This design was run with a modified .lib file in place of the original IHP SG13G2 PDK's. Gate delays, capacitances and power were changed (see the excerpt below), so these are not the results of the original IHP SG13G2. The PDK's .lef, .gds and wire RC files are unchanged.

**config.mk**
```make
export PLATFORM = ihp-sg13g2
export DESIGN_NAME = prog_loader
export DESIGN_NICKNAME = d
export VERILOG_FILES = /design/src/rtl/prog_loader_pkg.sv /design/src/rtl/prog_loader.sv
export SDC_FILE = /design/constraint.sdc
export NUM_CORES = 1
export LEC_CHECK = 0
export BUFFER_PORTS_ARGS = -buffer_cell sg13g2_buf_2
export CORE_MARGIN = 18
export CORE_UTILIZATION = 40
export DETAILED_ROUTE_END_ITERATION = 8
export HOLD_SLACK_MARGIN = 0.02
export LIB_FILES = /design/modified/sg13g2_stdcell_typ_1p20V_25C.lib
export MAX_ROUTING_LAYER = Metal4
export PLACE_DENSITY = 0.73
export REMOVE_ABC_BUFFERS = 1
export SLEW_MARGIN = 30
export SYNTH_ARGS = -nofsm -noshare
export SYNTH_HDL_FRONTEND = slang
export SYNTH_SLANG_ARGS = --single-unit
```
**constraint.sdc**
```tcl
create_clock -name clk -period 1.5 [get_ports clk]
set_input_delay 0.15 -clock clk [delete_from_list [all_inputs] [get_ports clk]]
set_output_delay 0.15 -clock clk [all_outputs]
set_load 0.02 [all_outputs]
```
**src/rtl/prog_loader_pkg.sv**
```systemverilog
// Shared definitions for the program loader and the fetch path.
// Holds the loader state encoding and the instruction byte-order convention.
// No logic; constants and a helper only.
package prog_loader_pkg;

    // Loader FSM states
    typedef enum logic [1:0] {
        ST_IDLE = 2'd0,
        ST_LOAD = 2'd1,
        ST_DONE = 2'd2,
        ST_ERR  = 2'd3
    } load_state_e;

    // Instruction byte [REG_BITS-1 -: 8] sits at the lowest address; fetch
    // reassembles words with the same convention.
    localparam bit BYTE_ORDER_BIG_ENDIAN = 1'b1;

    // Bytes per instruction for a given register width (16 or 32).
    function automatic int instr_bytes(input int reg_bits);
        return reg_bits / 8;
    endfunction

endpackage

```
**src/rtl/prog_loader.sv**
```systemverilog
// Streams a program byte-wise into instruction memory and holds the core until it is complete.
// Latency: accepted byte -> imem write 1 cycle; final byte -> done/error 2 cycles.
// Backpressure: byte_ready is high only while loading and drops right after the final/overflow byte.
module prog_loader
    import prog_loader_pkg::*;
#(
    parameter int REG_BITS   = 32,
    parameter int IMEM_BYTES = 64,
    parameter int ADDR_BITS  = 6
) (
    input  logic                 clk,
    input  logic                 reset,
    input  logic                 start,
    input  logic                 byte_valid,
    input  logic [7:0]           byte_data,
    input  logic                 byte_last,
    output logic                 byte_ready,
    output logic                 imem_we,
    output logic [ADDR_BITS-1:0] imem_addr,
    output logic [7:0]           imem_wdata,
    output logic                 core_run,
    output logic                 done,
    output logic                 error,
    output logic [ADDR_BITS-1:0] instr_count
);

    localparam int INSTR_BYTES = instr_bytes(REG_BITS);
    localparam int IB_LOG2     = $clog2(INSTR_BYTES);
    // Counter is one bit wider than the address so a full memory (IMEM_BYTES) is representable.
    localparam logic [ADDR_BITS:0] LAST_CNT = (ADDR_BITS + 1)'(IMEM_BYTES - 1);
    localparam logic [ADDR_BITS:0] CNT_ONE  = (ADDR_BITS + 1)'(1);

    load_state_e          state_q, state_d;
    logic [ADDR_BITS:0]   cnt_q, cnt_d;
    logic                 fin_q, fin_d;           // final/overflow byte written, length check pending
    logic                 fin_last_q, fin_last_d; // that byte carried byte_last
    logic                 byte_ready_q, byte_ready_d;
    logic                 imem_we_q, imem_we_d;
    logic [ADDR_BITS-1:0] imem_addr_q, imem_addr_d;
    logic [7:0]           imem_wdata_q, imem_wdata_d;
    logic                 core_run_q, core_run_d;
    logic                 done_q, done_d;
    logic                 error_q, error_d;
    logic [ADDR_BITS-1:0] instr_count_q, instr_count_d;

    logic                 accept;
    logic [ADDR_BITS:0]   words;

    assign accept = byte_valid && byte_ready_q;
    assign words  = cnt_q >> IB_LOG2;

    // Next-state, write-register and status computation
    always_comb begin
        state_d       = state_q;
        cnt_d         = cnt_q;
        fin_d         = fin_q;
        fin_last_d    = fin_last_q;
        byte_ready_d  = byte_ready_q;
        imem_we_d     = 1'b0;
        imem_addr_d   = imem_addr_q;
        imem_wdata_d  = imem_wdata_q;
        core_run_d    = core_run_q;
        done_d        = done_q;
        error_d       = error_q;
        instr_count_d = instr_count_q;

        unique case (state_q)
            ST_IDLE, ST_DONE, ST_ERR: begin
                if (start) begin
                    state_d      = ST_LOAD;
                    cnt_d        = '0;
                    fin_d        = 1'b0;
                    fin_last_d   = 1'b0;
                    byte_ready_d = 1'b1;
                    core_run_d   = 1'b0;
                    done_d       = 1'b0;
                    error_d      = 1'b0;
                end
            end
            ST_LOAD: begin
                if (fin_q) begin
                    // The final write is on the bus this cycle; cnt_q now holds the total length.
                    fin_d = 1'b0;
                    if (fin_last_q && (cnt_q[IB_LOG2-1:0] == '0)) begin
                        state_d       = ST_DONE;
                        done_d        = 1'b1;
                        core_run_d    = 1'b1;
                        instr_count_d = words[ADDR_BITS-1:0];
                    end else begin
                        state_d = ST_ERR;
                        error_d = 1'b1;
                    end
                end else if (accept) begin
                    imem_we_d    = 1'b1;
                    imem_addr_d  = cnt_q[ADDR_BITS-1:0];
                    imem_wdata_d = byte_data;
                    cnt_d        = cnt_q + CNT_ONE;
                    // Stop accepting on the last byte or on the top address so the address never wraps.
                    if (byte_last || (cnt_q == LAST_CNT)) begin
                        byte_ready_d = 1'b0;
                        fin_d        = 1'b1;
                        fin_last_d   = byte_last;
                    end
                end
            end
            default: state_d = ST_IDLE;
        endcase
    end

    // State and registered outputs; reset cancels any pending write strobe
    always_ff @(posedge clk or posedge reset) begin
        if (reset) begin
            state_q       <= ST_IDLE;
            cnt_q         <= '0;
            fin_q         <= 1'b0;
            fin_last_q    <= 1'b0;
            byte_ready_q  <= 1'b0;
            imem_we_q     <= 1'b0;
            imem_addr_q   <= '0;
            imem_wdata_q  <= '0;
            core_run_q    <= 1'b0;
            done_q        <= 1'b0;
            error_q       <= 1'b0;
            instr_count_q <= '0;
        end else begin
            state_q       <= state_d;
            cnt_q         <= cnt_d;
            fin_q         <= fin_d;
            fin_last_q    <= fin_last_d;
            byte_ready_q  <= byte_ready_d;
            imem_we_q     <= imem_we_d;
            imem_addr_q   <= imem_addr_d;
            imem_wdata_q  <= imem_wdata_d;
            core_run_q    <= core_run_d;
            done_q        <= done_d;
            error_q       <= error_d;
            instr_count_q <= instr_count_d;
        end
    end

    assign byte_ready  = byte_ready_q;
    assign imem_we     = imem_we_q;
    assign imem_addr   = imem_addr_q;
    assign imem_wdata  = imem_wdata_q;
    assign core_run    = core_run_q;
    assign done        = done_q;
    assign error       = error_q;
    assign instr_count = instr_count_q;

endmodule

```
**ihp-sg13g2_excerpts/config.mk**
```make
# From ihp-sg13g2/config.mk (excerpt)
# The design's config.mk overrides what is set with ?=.
export DONT_USE_CELLS += \
sg13g2_lgcp_1 \
sg13g2_sighold \
sg13g2_slgcp_1 \
sg13g2_dfrbp_2
export CORE_MARGIN ?= 17.5
export PLACE_DENSITY ?= 0.65
export MIN_ROUTING_LAYER    ?= Metal2
export MAX_ROUTING_LAYER    ?= Metal5
```
**ihp-sg13g2_excerpts/tech.lef**
```lef
# From ihp-sg13g2/lef/sg13g2_tech.lef (excerpt)
LAYER Metal2
  TYPE ROUTING ;
  DIRECTION VERTICAL ;
  PITCH 0.48 ;
  WIDTH 0.20 ;
END Metal2
LAYER Metal3
  TYPE ROUTING ;
  DIRECTION HORIZONTAL ;
  PITCH 0.42 ;
  WIDTH 0.20 ;
END Metal3
LAYER Metal4
  TYPE ROUTING ;
  DIRECTION VERTICAL ;
  PITCH 0.48 ;
  WIDTH 0.20 ;
END Metal4
LAYER Metal5
  TYPE ROUTING ;
  DIRECTION HORIZONTAL ;
  PITCH 0.42 ;
  WIDTH 0.20 ;
END Metal5
# From ihp-sg13g2/lef/sg13g2_stdcell.lef (excerpt)
SITE CoreSite
  CLASS CORE ;
  SIZE 0.48 BY 3.78 ;
END CoreSite
```
**ihp-sg13g2_excerpts/setRC.tcl**
```tcl
# From ihp-sg13g2/setRC.tcl (excerpt)
# kohm/um and pF/um, for estimates until the routed wires are extracted.
set_layer_rc -layer Metal2 -resistance 2.53519E-03 -capacitance 1.69121E-04
set_layer_rc -layer Metal3 -resistance 1.54329E-03 -capacitance 1.82832E-04
set_layer_rc -layer Metal4 -resistance 6.31424E-04 -capacitance 1.66454E-04
set_layer_rc -layer Metal5 -resistance 6.84051E-04 -capacitance 8.57431E-05
set_wire_rc -signal -resistance 2.07259E-03 -capacitance 1.73072E-04
set_wire_rc -clock -resistance 2.48603E-03 -capacitance 1.44812E-04
```
**ihp-sg13g2_excerpts/modified/cells.lib**
```liberty
/* modified .lib (not the original values) */
/* Excerpt of the modified library that the flow read. Cells: for some kinds of gate, the type with
   the most total area after synthesis. Some cells of the worst setup path after layout are
   included. Delay tables are given for some arcs of that path, cut to the rows and columns near its
   slews and loads. Where several tables fit an arc's edges, the slowest sets its delay; tables that
   set no delay on this path are left out. The other tables are samples, cut to their first index
   points. Other cells, attributes and tables are omitted. */
/* /design/modified/sg13g2_stdcell_typ_1p20V_25C.lib (modified) */
library (sg13g2_stdcell_typ_1p20V_25C) {
  delay_model : table_lookup;
  capacitive_load_unit (1,pf);
  leakage_power_unit : "1pW";
  time_unit : "1ns";
  voltage_unit : "1V";
  input_threshold_pct_fall : 50;
  input_threshold_pct_rise : 50;
  nom_voltage : 1.2;
  output_threshold_pct_fall : 50;
  output_threshold_pct_rise : 50;
  slew_lower_threshold_pct_fall : 20;
  slew_lower_threshold_pct_rise : 20;
  slew_upper_threshold_pct_fall : 80;
  slew_upper_threshold_pct_rise : 80;
  power_lut_template (POWER_7x7ds1) {
    variable_1 : input_transition_time;
    variable_2 : total_output_net_capacitance;
  }
  lu_table_template (TIMING_DELAY_7x7ds1) {
    variable_1 : input_net_transition;
    variable_2 : total_output_net_capacitance;
  }
  power_lut_template (passive_POWER_7x1ds1) {
    variable_1 : input_transition_time;
  }
  cell (sg13g2_a21o_1) {
    area : 12.7008;
    cell_leakage_power : 362.498;
    pin (X) {
      direction : "output";
      function : "((A1*A2)+B1)";
      timing () {
        related_pin : "A1";
        timing_sense : positive_unate;
        timing_type : combinational;
        cell_rise (TIMING_DELAY_7x7ds1) {
          index_1 ("0.0186, 0.0966");
          index_2 ("0.001, 0.0234, 0.039");
          values ( \
            "0.0533073, 0.0999636, 0.129012", \
            "0.0769844, 0.123723, 0.152758" \
          );
        }
      }
    }
    pin (A1) {
      direction : "input";
      capacitance : 0.00328827;
    }
    pin (A2) {
      direction : "input";
      capacitance : 0.00339688;
    }
    pin (B1) {
      direction : "input";
      capacitance : 0.00318427;
    }
  }
  cell (sg13g2_and2_1) {
    area : 9.072;
    cell_leakage_power : 202.287;
    pin (X) {
      direction : "output";
      function : "(A*B)";
      timing () {
        related_pin : "A";
        timing_sense : positive_unate;
        timing_type : combinational;
        cell_rise (TIMING_DELAY_7x7ds1) {
          index_1 ("0.0186, 0.0966");
          index_2 ("0.001, 0.0234");
          values ( \
            "0.0364636, 0.0742951", \
            "0.054168, 0.0925348" \
          );
        }
      }
    }
    pin (A) {
      direction : "input";
      capacitance : 0.00315277;
    }
    pin (B) {
      direction : "input";
      capacitance : 0.00314479;
    }
  }
  cell (sg13g2_buf_1) {
    area : 7.2576;
    pin (X) {
      direction : "output";
      function : "A";
      timing () {
        related_pin : "A";
        timing_sense : positive_unate;
        timing_type : combinational;
        cell_rise (TIMING_DELAY_7x7ds1) {
          index_1 ("0.0186, 0.0966, 0.174");
          index_2 ("0.039, 0.0648");
          values ( \
            "0.149358, 0.21697", \
            "0.181302, 0.248809", \
            "0.201482, 0.269102" \
          );
        }
      }
    }
    pin (A) {
      direction : "input";
      capacitance : 0.00341772;
    }
  }
  cell (sg13g2_buf_16) {
    area : 45.36;
    cell_leakage_power : 1773.3;
    pin (X) {
      direction : "output";
      function : "A";
    }
    pin (A) {
      direction : "input";
      capacitance : 0.0257453;
    }
  }
  cell (sg13g2_dfrbpq_1) {
    area : 48.9888;
    cell_leakage_power : 704.512;
    pin (Q) {
      direction : "output";
      function : "IQ";
      timing () {
        related_pin : "CLK";
        timing_sense : non_unate;
        timing_type : rising_edge;
        cell_fall (TIMING_DELAY_7x7ds1) {
          index_1 ("0.0186, 0.0966, 0.174");
          index_2 ("0.001, 0.0234, 0.039");
          values ( \
            "0.0786854, 0.10665, 0.124303", \
            "0.0978659, 0.125895, 0.143618", \
            "0.11076, 0.138775, 0.156478" \
          );
        }
      }
    }
    pin (CLK) {
      direction : "input";
      capacitance : 0.0034621;
      internal_power () {
        rise_power (passive_POWER_7x1ds1) {
          index_1 ("0.0186, 0.0966");
          values ( \
            "0.0102735, 0.00991427" \
          );
        }
      }
    }
    pin (D) {
      direction : "input";
      capacitance : 0.00177452;
    }
    pin (RESET_B) {
      direction : "input";
      capacitance : 0.00635832;
    }
    ff (IQ,IQN) {
      clear : "RESET_B'";
      clocked_on : "CLK";
      next_state : "D";
    }
  }
  cell (sg13g2_inv_1) {
    area : 5.4432;
    cell_leakage_power : 130.417;
    pin (Y) {
      direction : "output";
      function : "!(A)";
    }
    pin (A) {
      direction : "input";
      capacitance : 0.00401443;
    }
  }
  cell (sg13g2_inv_8) {
    area : 18.144;
    pin (Y) {
      direction : "output";
      function : "!(A)";
      timing () {
        related_pin : "A";
        timing_sense : negative_unate;
        timing_type : combinational;
        cell_rise (TIMING_DELAY_7x7ds1) {
          index_1 ("0.174, 0.3294");
          index_2 ("0.001, 0.1872, 0.312");
          values ( \
            "0.0204978, 0.0899713, 0.118229", \
            "0.0247124, 0.11895, 0.154563" \
          );
        }
      }
    }
    pin (A) {
      direction : "input";
      capacitance : 0.031431;
    }
  }
  cell (sg13g2_mux2_1) {
    area : 18.144;
    cell_leakage_power : 283.29;
    pin (X) {
      direction : "output";
      function : "(!S*A0)+(S*A1)";
      internal_power () {
        related_pin : "S";
        rise_power (POWER_7x7ds1) {
          index_1 ("0.0186, 0.0966");
          index_2 ("0.001, 0.0234, 0.039");
          values ( \
            "0.00989368, 0.0103085, 0.0103385", \
            "0.00979412, 0.0101879, 0.0102516" \
          );
        }
      }
    }
    pin (A0) {
      direction : "input";
      capacitance : 0.00328105;
    }
    pin (A1) {
      direction : "input";
      capacitance : 0.00340384;
    }
    pin (S) {
      direction : "input";
      capacitance : 0.00595937;
    }
  }
  cell (sg13g2_mux2_2) {
    area : 19.9584;
    pin (X) {
      direction : "output";
      function : "(!S*A0)+(S*A1)";
      timing () {
        related_pin : "S";
        timing_sense : negative_unate;
        timing_type : combinational;
        when : "(A0 * !A1)";
        cell_fall (TIMING_DELAY_7x7ds1) {
          index_1 ("0.0966, 0.174, 0.3294");
          index_2 ("0.001, 0.0468");
          values ( \
            "0.12179, 0.171463", \
            "0.135213, 0.184764", \
            "0.154518, 0.204041" \
          );
        }
      }
    }
    pin (A0) {
      direction : "input";
      capacitance : 0.00327105;
    }
    pin (A1) {
      direction : "input";
      capacitance : 0.00339282;
    }
    pin (S) {
      direction : "input";
      capacitance : 0.00594977;
    }
  }
  cell (sg13g2_nand2_1) {
    area : 7.2576;
    cell_leakage_power : 197.427;
    pin (Y) {
      direction : "output";
      function : "!(A*B)";
    }
    pin (A) {
      direction : "input";
      capacitance : 0.00401144;
    }
    pin (B) {
      direction : "input";
      capacitance : 0.00413959;
    }
  }
  cell (sg13g2_nand3b_1) {
    area : 12.7008;
    pin (Y) {
      direction : "output";
      function : "!(!A_N*B*C)";
      timing () {
        related_pin : "A_N";
        timing_sense : positive_unate;
        timing_type : combinational;
        cell_fall (TIMING_DELAY_7x7ds1) {
          index_1 ("0.0186, 0.0966");
          index_2 ("0.001, 0.0234");
          values ( \
            "0.0723407, 0.203354", \
            "0.102324, 0.233355" \
          );
        }
      }
    }
    pin (A_N) {
      direction : "input";
      capacitance : 0.00308936;
    }
    pin (B) {
      direction : "input";
      capacitance : 0.0041326;
    }
    pin (C) {
      direction : "input";
      capacitance : 0.00415588;
    }
  }
  cell (sg13g2_nor2_1) {
    area : 7.2576;
    cell_leakage_power : 165.018;
    pin (Y) {
      direction : "output";
      function : "!(A+B)";
      timing () {
        related_pin : "A";
        timing_sense : negative_unate;
        timing_type : combinational;
        cell_rise (TIMING_DELAY_7x7ds1) {
          index_1 ("0.0186, 0.0966, 0.174");
          index_2 ("0.001, 0.0234, 0.039");
          values ( \
            "0.0398505, 0.164271, 0.249561", \
            "0.0623301, 0.193838, 0.279415", \
            "0.0745446, 0.219636, 0.306305" \
          );
        }
      }
    }
    pin (A) {
      direction : "input";
      capacitance : 0.00419614;
    }
    pin (B) {
      direction : "input";
      capacitance : 0.0040283;
    }
  }
  cell (sg13g2_o21ai_1) {
    area : 9.072;
    cell_leakage_power : 193.759;
    pin (Y) {
      direction : "output";
      function : "!((A1+A2)*B1)";
      timing () {
        related_pin : "A1";
        timing_sense : negative_unate;
        timing_type : combinational;
        cell_rise (TIMING_DELAY_7x7ds1) {
          index_1 ("0.0186, 0.0966");
          index_2 ("0.001, 0.0234, 0.039");
          values ( \
            "0.0334207, 0.111813, 0.165492", \
            "0.0476741, 0.128016, 0.181836" \
          );
        }
      }
      internal_power () {
        related_pin : "B1";
        rise_power (POWER_7x7ds1) {
          index_1 ("0.0186, 0.0966");
          index_2 ("0.001, 0.0234, 0.039");
          values ( \
            "0.00132913, 0.00173218, 0.0017262", \
            "0.00120876, 0.00154695, 0.00157753" \
          );
        }
      }
    }
    pin (A1) {
      direction : "input";
      capacitance : 0.0043493;
    }
    pin (A2) {
      direction : "input";
      capacitance : 0.00430937;
    }
    pin (B1) {
      direction : "input";
      capacitance : 0.00414042;
    }
  }
  cell (sg13g2_or2_1) {
    area : 9.072;
    pin (X) {
      direction : "output";
      function : "(A+B)";
      timing () {
        related_pin : "B";
        timing_sense : positive_unate;
        timing_type : combinational;
        cell_fall (TIMING_DELAY_7x7ds1) {
          index_1 ("0.174, 0.3294, 0.6408");
          index_2 ("0.0648, 0.108, 0.18");
          values ( \
            "0.247998, 0.327022, 0.45819", \
            "0.277955, 0.357256, 0.488645", \
            "0.321399, 0.400399, 0.5314" \
          );
        }
      }
    }
    pin (A) {
      direction : "input";
      capacitance : 0.00286375;
    }
    pin (B) {
      direction : "input";
      capacitance : 0.00266466;
    }
  }
  cell (sg13g2_or4_1) {
    area : 14.5152;
    cell_leakage_power : 210.985;
    pin (X) {
      direction : "output";
      function : "(A+B+C+D)";
    }
    pin (A) {
      direction : "input";
      capacitance : 0.00300191;
    }
    pin (B) {
      direction : "input";
      capacitance : 0.00289669;
    }
    pin (C) {
      direction : "input";
      capacitance : 0.00285869;
    }
    pin (D) {
      direction : "input";
      capacitance : 0.00276346;
    }
  }
  cell (sg13g2_tielo) {
    area : 7.2576;
    cell_leakage_power : 131.893;
    pin (L_LO) {
      direction : "output";
      function : "0";
    }
  }
  cell (sg13g2_xnor2_1) {
    area : 14.5152;
    cell_leakage_power : 301.889;
    pin (Y) {
      direction : "output";
      function : "!(A^B)";
      timing () {
        related_pin : "A";
        timing_sense : non_unate;
        timing_type : combinational;
        cell_rise (TIMING_DELAY_7x7ds1) {
          index_1 ("0.0186, 0.0966");
          index_2 ("0.001, 0.0234");
          values ( \
            "0.0293739, 0.100664", \
            "0.0442464, 0.118035" \
          );
        }
      }
    }
    pin (A) {
      direction : "input";
      capacitance : 0.00854512;
    }
    pin (B) {
      direction : "input";
      capacitance : 0.00773423;
    }
  }
}
```
(results with the modified .lib)
## Cells and area after synthesis, for the excerpt's cell types

Instances and area:

| cell type | count | area (µm²) |
|---|---|---|
| dfrbpq_1 | 34 | 1665.6 |
| mux2_1 | 14 | 254.0 |
| mux2_2 | 5 | 99.8 |
| o21ai_1 | 9 | 81.6 |
| buf_16 | 1 | 45.4 |
| inv_1 | 7 | 38.1 |
| and2_1 | 4 | 36.3 |
| nand2_1 | 5 | 36.3 |
| nor2_1 | 4 | 29.0 |
| xnor2_1 | 2 | 29.0 |
| a21o_1 | 2 | 25.4 |
| nand3b_1 | 2 | 25.4 |
| inv_8 | 1 | 18.1 |
| buf_1 | 2 | 14.5 |
| or4_1 | 1 | 14.5 |
| or2_1 | 1 | 9.1 |
| tielo | 1 | 7.3 |
| other types (12) | 19 | 215.9 |
| all cells | 114 | 2645.4 |

## Worst setup path after layout, arc by arc

Extracted parasitics: loads include the wires, and delays are computed at the effective capacitance, not at the whole load.

| launch | value |
|---|---|
| kind | reg-to-reg |
| clock arrival at the launching flip-flop | 0.2284 ns |

Arcs:

| cell type | timing arc | transitions | input wire delay (ns) | input slew (ns) | load (pF) | arc delay (ns) | output arrival (ns) |
|---|---|---|---|---|---|---|---|
| dfrbpq_1 | CLK to Q | rise to fall | 0.0000 | 0.0411 | 0.0150 | 0.1015 | 0.3299 |
| nand3b_1 | A_N to Y | fall to fall | 0.0002 | 0.0276 | 0.0228 | 0.2028 | 0.5329 |
| or2_1 | B to X | fall to fall | 0.0003 | 0.1963 | 0.0753 | 0.2709 | 0.8041 |
| inv_8 | A to Y | fall to rise | 0.0010 | 0.1969 | 0.0457 | 0.0385 | 0.8436 |
| buf_1 | A to X | rise to rise | 0.0003 | 0.0317 | 0.0605 | 0.2104 | 1.0542 |
| mux2_2 | S to X | rise to fall | 0.0008 | 0.2355 | 0.0043 | 0.1464 | 1.2015 |

| end of the path | value |
|---|---|
| arrival | 1.2015 ns |
| data required time | 1.6714 ns |
| path slack | 0.4699 ns |

(results with the modified .lib)
==> impl_summary.txt <==
----------------------------------------------------
[Floorplan]
  Die outline height ... 117 um
  Tap cells ... 0
  IO Pins ... 38
  Starting Density ... 41.3%
  Full die area ... 13,800 um2
  Core area ... 6400 um2
  Site row count ... 21
  Die X-Extent ... 117 um

[Worst setup path]
  Worst setup path class ... flop to flop
  Number of cells on the worst reg-to-reg path ... 5
  CP max stage cell ... or2_1
  Crit end category ... flop
  Critical path launch point type ... flop
  CP Data Required Time ... 1.67 ns
  Max Fanout on Critical Path ... 8
  Count of buffer and inverter cells on the critical path ... 2
  Arrival time at the worst endpoint ... 1.20 ns
  Number of gates on the worst path with buffers counted ... 5
  Category of cells accounting for the largest share of critical-path delay ... simple AND/OR/NAND/NOR gates
  Maximum single-stage delay on the critical path ... 0.27 ns
  List of cells traversed by the critical path ... nand3b_1 > or2_1 > inv_8 > buf_1 > mux2_2

[Layout]
  Proportion of layout cells with a drive suffix above 1 ... 31.5%
  Fillcell total ... 361
  Post-synthesis to final-layout area growth ... 17.7%
  Layout net count ... 177
  Multi-input gate area ... 833 um2
  Area of all sequential standard cells ... 1670 um2
  Antenna diode count ... 0

[Logic synthesis]
  Netlist Area Pre-Place ... 2650 um2
  Post-synth top flop ... dfrbpq_1
  Synth area leaders ... dfrbpq_1, mux2_1, mux2_2
  Commonest cells in the synthesized netlist ... dfrbpq_1, mux2_1, o21ai_1, inv_1
  Sequential cell area fraction in the yosys report ... 63.0%
  Leading cell type by number of instances after synthesis ... dfrbpq_1
  Area leader, netlist ... dfrbpq_1
  Number of flip-flops and latches in the synthesized netlist ... 34
  Number of distinct library cell variants in the gate-level netlist after synthesis ... 29
  Gate Count Post-Synth ... 114
  Share of Yosys cell area claimed by the top area cell type ... 63.0%
  Average cell area after synthesis ... 23.2 um2
  Ys Warns ... 1

[Clock tree]
  Clock insertion delay at the later pin of the skew report ... 0.23 ns
  Number of gates resized after CTS ... 0
  Number of hold buffers added after cts ... 0
  TritonCTS clock tree ... done
  Root cell of the clock tree ... buf_4
  Largest buffer count on any clock path ... 2
  H-tree depth ... 3
  Clk slew on worst S/H paths ... 0.04 ns
  Total clock buffers created by CTS ... 9
  Number of setup buffers added after CTS ... 0
  TritonCTS sink count ... 34

[Power]
  LEAKAGE ... 474 nW
  Power per cell area ... 966 nW/um2
  Worst IR drop on VDD ... 4730 uV
  Total design power ... 3.01 mW

[Timing]
  Unrepaired setup endpoints after global routing ... false
  Max Clock Freq ... 0.971 GHz
  Max-fanout violation count ... 0
  Worst clock skew ... 0.00415 ns
  Setup tns final ... 0 ns
  Normalized max-slew margin ... 89.6%
  Final hold violations ... 0
  Period utilisation layout ... 68.7%
  Number of setup violations in the final report ... 0
  Slew @ Worst Pin ... 0.261 ns
  Worst hold slack ... 0.0483 ns
  Minimum clock period ... 1.03 ns
  Final Slew Violations ... 0

[Route]
  First drt pass iteration count ... 4
  Via count of the routed design ... 970
  Antenna Violating Nets Remaining ... 0
  Detailed-route wire length ... 4420 um
  Number of vias per cell after detailed routing ... 5.77
  Initial DRC count ... 59
  Routed WL per cell ... 26.3 um
  Total DRC errors in the routed layout ... 0

[Place]
  Number of input and output port buffers inserted ... 36
  HPWL after detailed placement ... 3320 um
  Final weighted congestion in routability-driven placement ... 0.612

[Global routing]
  Residual overflow from global routing ... 0
  Wire length of the first global-routing pass ... 7010 um
  Initial antenna violation count ... 0
  Gr usage total ... 6.65%
  Number of global-route vias before repair ... 1,066
  Pin count of the biggest net entering global routing ... 9

[Run]
  Number of maximum-capacitance violations ... 0

[Min path]
  Tightest Hold Check Type ... primary input to flop
  Depth of the worst hold-timing path ... 2

[Run status]
  Outcome ... completed

----------------------------------------------------
cell usage in the layout, fill, tap and decap left out, types with 2 or more instances in the layout:
| cell | count |
|---|---|
| nand3b_1 | 2 |
| nor4_1 | 2 |
| nand3_1 | 3 |
| nor3_1 | 2 |
| mux2_2 | 5 |
| nand2_1 | 5 |
| dfrbpq_1 | 34 |
| nand2b_1 | 2 |
| buf_2 | 36 |
| nor2_1 | 4 |
| o21ai_1 | 9 |
| a21o_1 | 2 |
| buf_4 | 9 |
| and2_1 | 4 |
| mux2_1 | 14 |
| xnor2_1 | 2 |
| inv_1 | 7 |
| nor2b_1 | 3 |
| buf_1 | 13 |
final cells by class:
class	instances	share of cell area, %
flip-flops and latches	34	53.5
multi-input cells	67	26.7
repair buffers	43	12.1
clock buffers	15	5.59
inverters	8	1.81
tie cells	1	0.233
state kept, by name, summed over array words and instances, names as in the netlist:
register,flops
instr_count,5
state_q,2
imem_addr,6
error,1
fin_q,1
imem_we,1
fin_last_q,1
done,1
imem_wdata,8
cnt_q,7
byte_ready,1
cells by family after synthesis:
group	count (synthesis)	synth area share, %
other cells	1	0.274
buf+inv	12	5.28
simple gates	33	11.9
flops	34	63.0
mux	19	13.4
compound gates	12	4.60
xor+xnor	3	1.65
worst paths after layout:
kind | start | end | slack (ns)
max reg2reg | fin_q | imem_wdata[3] | 0.47
max | fin_q | imem_wdata[3] | 0.47
min reg2reg | state_q[1] | state_q[1] | 0.17
max in group asynchronous | reset | fin_q | 1.12
min in group asynchronous | reset | cnt_q[3] | 0.10
min | byte_data[6] | imem_wdata[6] | 0.05
metrics by stage:
step	util, %	setup slack (ns)	instances	area [um2]
after global placement	45.9	0.416	153	2940
after CTS	48.6	0.449	168	3110
after global routing	48.6	0.354	168	3110
after floorplan	-	0.737	110	2560
final	48.6	0.470	168	3110
after detailed placement	45.9	0.366	153	2940
metal layers:
layer,wire (um),vias up,track usage [%]
Metal5,0,-,-
Metal4,48,0,0
Metal3,2050,14,7.77
Metal2,2320,440,11.8
Metal1,-,516,-
power by group:
part | switching (mW) | total (mW) | internal (mW)
Clock | 0.264 | 0.555 | 0.291
Combinational | 0.418 | 0.823 | 0.405
Sequential | 0.132 | 1.63 | 1.50
Total | 0.813 | 3.01 | 2.19
worst reg2reg max path, stage by stage (launching register included):
cell,delay [ns]
dfrbpq_1,0.10
nand3b_1,0.20
or2_1,0.27
inv_8,0.04
buf_1,0.21
mux2_2,0.15
Power figures use the tool's default switching activity.
